--- config.mk ---
export PLATFORM = ihp-sg13g2
export DESIGN_NAME = pipe_stage_reg
export DESIGN_NICKNAME = d
export VERILOG_FILES = /design/src/rtl/pipe_stage_reg.sv
export SDC_FILE = /design/constraint.sdc
export NUM_CORES = 1
export LEC_CHECK = 0
export BUFFER_PORTS_ARGS = -buffer_cell sg13g2_buf_2
export CAP_MARGIN = 20
export CORE_MARGIN = 20
export CORE_UTILIZATION = 60
export DETAILED_ROUTE_END_ITERATION = 10
export PLACE_DENSITY = 0.95
export SYNTH_ARGS = -nofsm -noshare
export SYNTH_HDL_FRONTEND = slang
export SYNTH_SLANG_ARGS = --single-unit
--- constraint.sdc ---
create_clock -name clk -period 3.45 [get_ports clk]
set_clock_uncertainty 0.15 [all_clocks]
set_input_delay 0.69 -clock clk [delete_from_list [all_inputs] [get_ports clk]]
set_output_delay 0.69 -clock clk [all_outputs]
set_load 0.05 [all_outputs]
--- src/rtl/pipe_stage_reg.sv ---
`default_nettype none
// ============================================================================
// Module  : pipe_stage_reg
// Brief   : Valid/ready pipeline stage register with an optional skid entry,
//           flush with control squashing and a saturating squash counter.
// Rev     : 1.0  initial release
// ============================================================================
module pipe_stage_reg #(
  parameter int DATA_W  = 128,
  parameter int CTRL_W  = 8,
  parameter int SKID_EN = 1,
  parameter int CNT_W   = 8
) (
  input  logic              clk,
  input  logic              rst,
  input  logic              flush,
  input  logic              in_valid,
  output logic              in_ready,
  input  logic [DATA_W-1:0] in_data,
  input  logic [CTRL_W-1:0] in_ctrl,
  output logic              out_valid,
  input  logic              out_ready,
  output logic [DATA_W-1:0] out_data,
  output logic [CTRL_W-1:0] out_ctrl,
  output logic [1:0]        occupancy,
  output logic [CNT_W-1:0]  squash_cnt
);

  // State encoding equals the number of held entries.
  typedef enum logic [1:0] {
    ST_EMPTY = 2'd0,
    ST_ONE   = 2'd1,
    ST_TWO   = 2'd2
  } state_t;

  state_t             r_state;
  state_t             w_state_nxt;
  logic [DATA_W-1:0]  r_main_data;
  logic [CTRL_W-1:0]  r_main_ctrl;
  logic [DATA_W-1:0]  r_skid_data;
  logic [CTRL_W-1:0]  r_skid_ctrl;
  logic [CNT_W-1:0]   r_squash;

  logic               w_main_valid;
  logic               w_in_ready;
  logic               w_in_xfer;
  logic               w_out_xfer;
  logic               w_ld_main_in;
  logic               w_ld_main_skid;
  logic               w_ld_skid;
  logic [1:0]         w_discard;
  logic [CNT_W:0]     w_squash_sum;
  logic [CNT_W-1:0]   w_squash_nxt;

  assign w_main_valid = (r_state != ST_EMPTY);
  assign w_in_xfer    = in_valid & w_in_ready;
  assign w_out_xfer   = w_main_valid & out_ready;

  always_comb begin
    w_state_nxt    = r_state;
    w_ld_main_in   = 1'b0;
    w_ld_main_skid = 1'b0;
    w_ld_skid      = 1'b0;
    case (r_state)
      ST_EMPTY: begin
        if (w_in_xfer) begin
          w_ld_main_in = 1'b1;
          w_state_nxt  = ST_ONE;
        end
      end
      ST_ONE: begin
        if (w_in_xfer && w_out_xfer) begin
          w_ld_main_in = 1'b1;
        end else if (w_in_xfer && (SKID_EN != 0)) begin
          w_ld_skid   = 1'b1;
          w_state_nxt = ST_TWO;
        end else if (w_out_xfer) begin
          w_state_nxt = ST_EMPTY;
        end
      end
      ST_TWO: begin
        if (w_out_xfer) begin
          w_ld_main_skid = 1'b1;
          w_state_nxt    = ST_ONE;
        end
      end
      default: w_state_nxt = ST_EMPTY;
    endcase
  end

  // An entry handed downstream on the flush edge is not a squashed entry.
  assign w_discard    = r_state - {1'b0, w_out_xfer};
  assign w_squash_sum = {1'b0, r_squash} + (CNT_W+1)'(w_discard);
  assign w_squash_nxt = w_squash_sum[CNT_W] ? {CNT_W{1'b1}} : w_squash_sum[CNT_W-1:0];

  always_ff @(posedge clk) begin
    if (rst) begin
      r_state     <= ST_EMPTY;
      r_main_data <= '0;
      r_main_ctrl <= '0;
      r_skid_data <= '0;
      r_skid_ctrl <= '0;
      r_squash    <= '0;
    end else if (flush) begin
      r_state     <= ST_EMPTY;
      r_main_ctrl <= '0;
      r_skid_ctrl <= '0;
      r_squash    <= w_squash_nxt;
    end else begin
      r_state <= w_state_nxt;
      if (w_ld_main_in) begin
        r_main_data <= in_data;
        r_main_ctrl <= in_ctrl;
      end else if (w_ld_main_skid) begin
        r_main_data <= r_skid_data;
        r_main_ctrl <= r_skid_ctrl;
      end
      if (w_ld_skid) begin
        r_skid_data <= in_data;
        r_skid_ctrl <= in_ctrl;
      end
    end
  end

  generate
    if (SKID_EN != 0) begin : g_skid
      // Registered ready: no combinational path from out_ready.
      logic r_in_ready;
      always_ff @(posedge clk) begin
        if (rst || flush) begin
          r_in_ready <= 1'b1;
        end else begin
          r_in_ready <= (w_state_nxt != ST_TWO);
        end
      end
      assign w_in_ready = r_in_ready;
    end else begin : g_single
      assign w_in_ready = !w_main_valid | out_ready;
    end
  endgenerate

  assign in_ready   = w_in_ready;
  assign out_valid  = w_main_valid;
  assign out_data   = r_main_data;
  assign out_ctrl   = r_main_ctrl & {CTRL_W{w_main_valid}};
  assign occupancy  = r_state;
  assign squash_cnt = r_squash;

endmodule
`default_nettype wire
==> metrics.txt, run 1 <==
TritonCTS clock tree built; max-slew violations 0; commonest non-fill, non-tap cell in the layout buf_2; drt wl/cell roughly 27 um; cell count after synthesis 1,438; share of cells above drive strength 1 between 20 and 30%; post-cts resize count 0; max_slew headroom about nine tenths; most frequent cells in the layout buf_2, dfrbpq_1, tiehi; vias around 12,000; number of global-route vias before repair approximately 12,000; min-delay src r_skid_ctrl[5]; Yosys warning count 1; total track usage approximately 12%; # IOs between 200 and 300; num rows 55; DRT iter0 DRCs roughly 750; core area 43,900 um^2; Mapped Avg Cell Area ~19 um^2; top area cells in the synthesized netlist dfrbpq_1, mux2_1, nor2_1; antenna violations before repair 0; CP Launch Type input port; total iterations of the first detailed-routing run 5; top cell type's share of synthesized area 51.5%; # DRC 0; WHS Path Cells 2; # port buffers about 290; Least-Margin Pin Slew between 200 and 300 ps; cell accounting for the most synthesized area dfrbpq_1; Tapcell Cnt 0; H-Tree Depth 3; static leakage 937 nW; Nets roughly 2,200; Post-CTS Setup Bufs 0; first-pass GRT wire length around 87,000 um; r2r setup slk between 1000 and 1500 ps; vias per std cell between 5 and 6; Crit Reg-Reg Endpoint out_data[56]; Fin Setup TNS 0 ps; DP Wirelength 44,700 um; crit-path max FO 8; hold_buf cts 0; HP Class reg2reg; xor and xnor fraction of the mapped netlist area 0.108%; Worst-path clk slew around 20 ps; Die Area approximately 63,000 um^2; crit-path most repeated cell buf_1; CTS Sinks between 200 and 300; Worst Path Required 3470 ps; Area growth syn-to-layout 21.3%; count of final setup violators 0; Crit path largest cell delay roughly 270 ps; Seq cells post-synth roughly 280; critical path arrival about 2200 ps; Hold EP r_skid_ctrl[5]; Clock Tree Root buf_8; Critical Path Start in_valid; Die H around 250 um; Die Wd 252 um; post-synthesis mux area share a little under a tenth; fin crit period 2230 ps; post-route ant nets 0; Cell Count, Final, Fillers Out roughly 2,100; Compound-Gate Fraction of Synth Area between 7 and 8%; final global-route overflow total 0; Hold Slack roughly 150 ps; Ant. Diodes 0; status finished clean; pins over their fanout limit 0; FMAX between 0.4 and 0.5 GHz; largest family of logic cells by synthesized area simple AND/OR/NAND/NOR gates; Worst setup EP type register; total CTS buffers between 40 and 50; Max Cap Viol 0; final WL between 50,000 and 60,000 um; sequential share of the synthesized area 51.5%; pwr/cell area 256 nW/um^2; Peak VDD IR slightly below 0.008 V; CTS Buffer Depth 3; simple-gate share of the synthesized area 22.7%; slowest cell on the critical path nor2_2; final worst path period share 64.5%; Final Util between 70 and 80%; reg-to-reg critical path startpoint occupancy[1]; Worst Path Class, Setup in2reg; effective utilization at floorplan a little over 60%; crit-path cells buf_2 -> nand3b_1 -> nor2_2 -> buf_1 -> buf_1 -> buf_1 -> mux2_1 -> nor2_1 -> nor3_1; Post-Syn Area ~27,000 um^2; Inst Count DP just over 2,000; Clk Latency, worst-skew pair ~300 ps; count of distinct cell types in the synthesized netlist 31; R2R depth 8; RSZ-0062 raised after global routing false; GPL Wtd Cong between 0.5 and 0.6; largest net degree at the start of global routing 9; Hold Vio Cnt, Final 0
-- metal layers --
layer   routed length [um]  vias to the layer above  global-route usage, %
Metal3               22200                      332                   16.2
Metal5                  11                        -                      0
Metal2               32200                     5435                   31.7
Metal1                   -                     6028                      -
Metal4                2210                        4                  0.325
-- critical path, delay by kind of cell --
family / cells / cell delay [ps]
and+or+nand+nor: 4 / 640
muxes: 1 / 220
buffers and inverters: 4 / 690
-- cell usage after synthesis --
cell type,number
buf_2,2
nor2b_2,1
a21oi_1,23
or2_1,4
nand2_1,159
mux2_1,138
xnor2_1,1
nand2_2,122
inv_1,11
nand2b_2,1
buf_4,27
a21o_1,2
and4_1,3
nand3_1,2
a21oi_2,121
nor2_1,278
buf_8,36
tiehi,1
buf_1,36
o21ai_1,6
nand3b_1,2
dfrbpq_1,283
nand4_1,3
nor2b_1,11
nor2_2,2
buf_16,16
and2_1,1
nand2b_1,4
a221oi_1,3
xor2_1,1
nor3_1,138
-- cell type report --
cell class	count	area (um^2)
Sequential cell	283	13900
Tie cell	283	2050
Multi-Input combinational cell	1026	10700
Fill cell	1814	11300
Timing Repair Buffer	455	3850
Clock buffer	50	2070
Inverter	11	59.9
-- per-stage QoR --
stage / power (W) / setup slack (ps) / cell area (um^2)
6_report: 0.00834 / 1220 / 32600
5_1_grt: 0.00855 / 1160 / 32600
4_1_cts: 0.00836 / 1260 / 32600
3_5_place_dp: 0.00548 / 959 / 30600
3_3_place_gp: 0.00546 / 1020 / 30600
2_1_floorplan: 0.00527 / 1680 / 28900
-- cells by family (layout without fill, tap and decap cells) --
family	after synthesis	after routing
buf+inv	128	516
mux	138	138
compound gates	155	155
simple gates	731	731
flops	283	283
other cells	1	283
xor+xnor	2	2
-- registers in the layout (all words and copies together) (netlist names) --
signal and cells:
in_ready 1, occupancy 2, out_data 128, r_main_ctrl 8
r_skid_ctrl 8, r_skid_data 128, squash_cnt 8
-- where the power goes --
group / switching (W) / internal [W] / total (W)
clock: 0.000969 / 0.00191 / 0.00288
combinational: 0.000533 / 0.000275 / 0.000808
sequential: 0.0000496 / 0.00461 / 0.00466
total: 0.00155 / 0.00679 / 0.00834
-- how the worst max path moves through the flow --
stage | to | slack (ps) | cells past startpoint
CTS | out_data[56] | 1260 | 9
global route | out_data[57] | 1160 | 9
detailed placement | out_data[55] | 960 | 9
finish | out_data[56] | 1220 | 9
global placement | r_skid_data[36] | 1020 | 9
floorplan | out_ctrl[0] | 1680 | 3
Note: power is estimated with default switching activity, not from simulation.
==> run 2, diff against run 1 <==
- CORE_UTILIZATION: 60 -> 51
- PLACE_DENSITY: 0.95 -> 0.89
- clock period: 3.45 -> 1.9 ns (I/O delays scaled with it)
==> metrics.txt, run 2 (synthesis gave the netlist of run 1 again) <==
CP Launch Type register; antenna violations before repair 0; share of cells above drive strength 1 slightly below 30%; Least-Margin Pin Slew between 200 and 300 ps; max-slew violations 0; hold_buf cts 0; Post-CTS Setup Bufs 0; Clk Latency, worst-skew pair ~300 ps; Clock Tree Root buf_8; GPL Wtd Cong 0.555; max_slew headroom 88.5%; WHS Path Cells 3; static leakage 1400 nW; Die H 270 um; total CTS buffers 45; r2r setup slk about 230 ps; pwr/cell area between 400 and 500 nW/um^2; Crit Reg-Reg Endpoint out_data[29]; switching power ~0.0028 W; CTS Buffer Depth 3; num rows 60; reg-to-reg critical path startpoint occupancy[1]; Die Area about 73,000 um^2; post-route ant nets 0; largest net degree at the start of global routing 9; total track usage about a tenth; critical path arrival around 1200 ps; switching share of power a little under a fifth; H-Tree Depth 3; power share of the combinational group 10.0%; drt wl/cell approximately 26 um; number of global-route vias before repair 12,100; most frequent cells in the layout buf_2, dfrbpq_1, tiehi; fin crit period approximately 1700 ps; Reg power frac between 50% and 60%; Die Wd between 200 and 300 um; pins over their fanout limit 0; Worst Path Required between 1000 and 1500 ps; # IOs ~290; # DRC 0; core area approximately 52,000 um^2; Peak VDD IR 0.00906 V; CTS Sinks approximately 280; final worst path period share 90.2%; DRT iter0 DRCs roughly 570; Final Total Pwr about 0.015 W; Nets 2,274; Hold EP r_skid_data[35]; Worst-path clk slew 30 ps; count of final setup violators 0; min-delay src in_data[35]; first-pass GRT wire length just under 90,000 um; RSZ-0062 raised after global routing false; Max Cap Viol 0; effective utilization at floorplan between 50% and 60%; commonest non-fill, non-tap cell in the layout buf_2; Tapcell Cnt 0; post-cts resize count 0; final WL approximately 56,000 um; Ant. Diodes 0; Worst setup EP type output pin; Final Util 63.8%; FMAX 0.584 GHz; Worst Path Class, Setup reg2out; total iterations of the first detailed-routing run 4; Hold Slack approximately 100 ps; Area growth syn-to-layout 23.4%; R2R depth 10; Internal between 0.01 and 0.015 W; DP Wirelength between 40,000 and 50,000 um; TritonCTS clock tree built; # port buffers around 290; final global-route overflow total 0; clock network fraction of design power about a third; Hold Vio Cnt, Final 0; vias approximately 12,000; crit-path max FO 8; vias per std cell about 5.5; HP Class in2reg; status finished clean
-- run 2: cell types whose count changed in the layout (fill, tap and decap cells not counted) --
cell,delta
buf_8,+18
buf_1,-13
buf_2,+18
buf_4,+5
-- run 2: final cells by class --
class                   count  area, um^2
clock buffers              50        2070
fillers                  2522       18800
repair buffers            483        4420
flip-flops and latches    283       13900
tie cells                 283        2050
inverters                  11        59.9
multi-input cells        1026       10700
-- run 2: stage by stage --
step | instance area, um^2 | TNS (ps) | worst slack, ps | instances
2_1_floorplan | 28900 | 0 | 364 | 1720
3_3_place_gp | 31100 | 0 | 95.5 | 2082
3_5_place_dp | 31100 | -515 | -97.1 | 2083
4_1_cts | 33200 | 0 | 109 | 2133
5_1_grt | 33200 | 0 | 65.1 | 2136
6_report | 33200 | 0 | 186 | 2136
-- run 2: worst max-delay path: stages (launching register included) --
cell,delay [ps]
dfrbpq_1,240
nor2_1,270
buf_1,180
nor2b_1,60
buf_2,140
-- run 2: worst max path at each step --
stage	startpoint	end	slack [ps]
final	occupancy[0]	out_ctrl[6]	190
after detailed placement	in_valid	out_data[25]	-100
after global routing	occupancy[0]	out_ctrl[6]	70
after global placement	in_valid	r_skid_data[45]	100
after floorplan	occupancy[1]	r_skid_data[100]	360
after CTS	occupancy[1]	out_data[29]	110
-- run 2: power by group through the flow --
stage               Clock (W)  Sequential (W)  Combinational, W
floorplan                   0         0.00882          0.000747
global placement            0         0.00851           0.00147
detailed placement          0         0.00852           0.00150
CTS                   0.00527         0.00845           0.00151
global route          0.00548         0.00847           0.00164
finish                0.00522         0.00845           0.00152
-- run 2: layer usage --
layer / vias to the layer above / wire length [um] / GRT usage (%)
Metal1: 6080 / - / -
Metal2: 5346 / 32100 / 26.3
Metal4: 0 / 1340 / 0.113
Metal5: - / 0 / 0
Metal3: 218 / 23000 / 14.6
==> run 3, diff against run 2 <==
- CORE_ASPECT_RATIO: unset -> 1.75
==> metrics.txt, run 3 (synthesis gave the netlist of run 1 again) <==
post-route ant nets 0; DRT iter0 DRCs 677; Critical Path Start in_ready; CTS Buffer Depth 3; total CTS buffers 45; Crit path largest cell delay about 210 ps; Post-CTS Setup Bufs 0; wl on Metal2 ~33,000 um; # IOs about 290; hold_buf cts 0; dpl ws -18.4 ps; first-pass GRT wire length between 80,000 and 90,000 um; CP Launch Type register; Inst Count DP 2,081; core area a little over 50,000 um^2; pwr/cell area 468 nW/um^2; post-cts resize count 0; static leakage approximately 1400 nW; Least-Margin Pin Slew 262 ps; Clock Tree Root buf_16; Crit path depth 9; count of final setup violators 0; Worst-path clk slew approximately 30 ps; Worst Path Buf+Inv 4; vias 11,600; Crit Reg-Reg Endpoint out_data[6]; largest net degree at the start of global routing 9; Die Wd about 210 um; # DRC 0; critical path arrival 1700 ps; Clk Latency, worst-skew pair 270 ps; # port buffers about 290; commonest non-fill, non-tap cell in the layout buf_2; GPL Wtd Cong 0.526; Die Area around 73,000 um^2; final global-route overflow total 0; Area growth syn-to-layout 24.2%; H-Tree Depth 3; FMAX about 0.58 GHz; post-route cell area between 30,000 and 40,000 um^2; Nets approximately 2,300; crit-path cells nand3b_1 -> a21o_1 -> a21oi_2 -> buf_8 -> buf_2 -> buf_4 -> buf_1 -> nor2_1 -> nor3_1; Hold Vio Cnt, Final 0; final worst path period share 90.5%; num rows 79; max-slew violations 0; slowest cell on the critical path dfrbpq_1; r2r setup slk around 180 ps; Tapcell Cnt 0; Worst Setup EP out_data[6]; Final Util 64.6%; number of global-route vias before repair between 10,000 and 15,000; final WL roughly 57,000 um; crit-path max FO 8; dpl cell area a little over 30,000 um^2; Worst setup EP type register; Ant. Diodes 0; HP Class in2reg; pins over their fanout limit 0; reg-to-reg critical path startpoint in_ready; most frequent cells in the layout buf_2, dfrbpq_1, tiehi; fin crit period between 1500 and 2000 ps; vias per std cell about 5.5; max_slew headroom between 80% and 90%; effective utilization at floorplan between 50% and 60%; Worst Path Required approximately 1900 ps; Worst Path Class, Setup reg2reg; DP Wirelength 45,200 um; Metal3 wire length around 21,000 um; RSZ-0062 raised after global routing false; Die H approximately 340 um; antenna violations before repair 0; Max Cap Viol 0; status finished clean; CTS Sinks between 200 and 300; total iterations of the first detailed-routing run 4; TritonCTS clock tree built; Metal4 wire length between 1500 and 2000 um; total track usage between 10% and 20%; Peak VDD IR between 0.005 and 0.006 V; delay-heaviest family, CP buffers and inverters; drt wl/cell around 27 um; Cell Count, Final, Fillers Out 2,131; share of cells above drive strength 1 approximately 30%; worst setup margin around 180 ps; R2R depth 9
run 3: worst min-delay path by stage:
stage	slack, ps	cells past startpoint	end	from
2_1_floorplan	130	2	r_skid_ctrl[0]	r_skid_ctrl[0]
4_1_cts	90	3	r_skid_data[38]	in_data[38]
5_1_grt	70	3	r_skid_ctrl[4]	in_ctrl[4]
6_report	140	3	r_skid_data[21]	in_data[21]
3_3_place_gp	130	2	r_skid_data[3]	r_skid_data[3]
3_5_place_dp	140	2	r_skid_ctrl[1]	r_skid_ctrl[1]
run 3: per-stage QoR:
step	total power, W	TNS, ps	hold slack (ps)
2_1_floorplan	0.00957	0	127
5_1_grt	0.0160	0	67.4
6_report	0.0157	0	135
3_3_place_gp	0.00997	0	133
4_1_cts	0.0157	0	91.8
3_5_place_dp	0.0100	-37.8	141
run 3: routing by layer:
metal / track usage [%] / vias up / share of wire, %
Metal5: 0 / - / 0
Metal4: 0.427 / 0 / 3.5
Metal3: 13.5 / 253 / 38
Metal1: - / 6079 / -
Metal2: 28.6 / 5307 / 59
run 3: worst register-to-register path: cells and delay by family (launching register included):
kind            cells  stage delay (ps)
flops               1              210
compound gates      2              280
simple gates        3              420
buf+inv             4              540
run 3: report_power, final:
| group | internal, W | switching [W] |
|---|---|---|
| sequential | 0.00837 | 0.0000791 |
| clock | 0.00382 | 0.00186 |
| combinational | 0.000550 | 0.000970 |
run 3: area by class of cell:
class,count,area (um^2)
fillers,2434,18300
clock buffers,50,2270
flip-flops and latches,283,13900
multi-input cells,1026,10700
repair buffers,478,4440
tie cells,283,2050
inverters,11,59.9
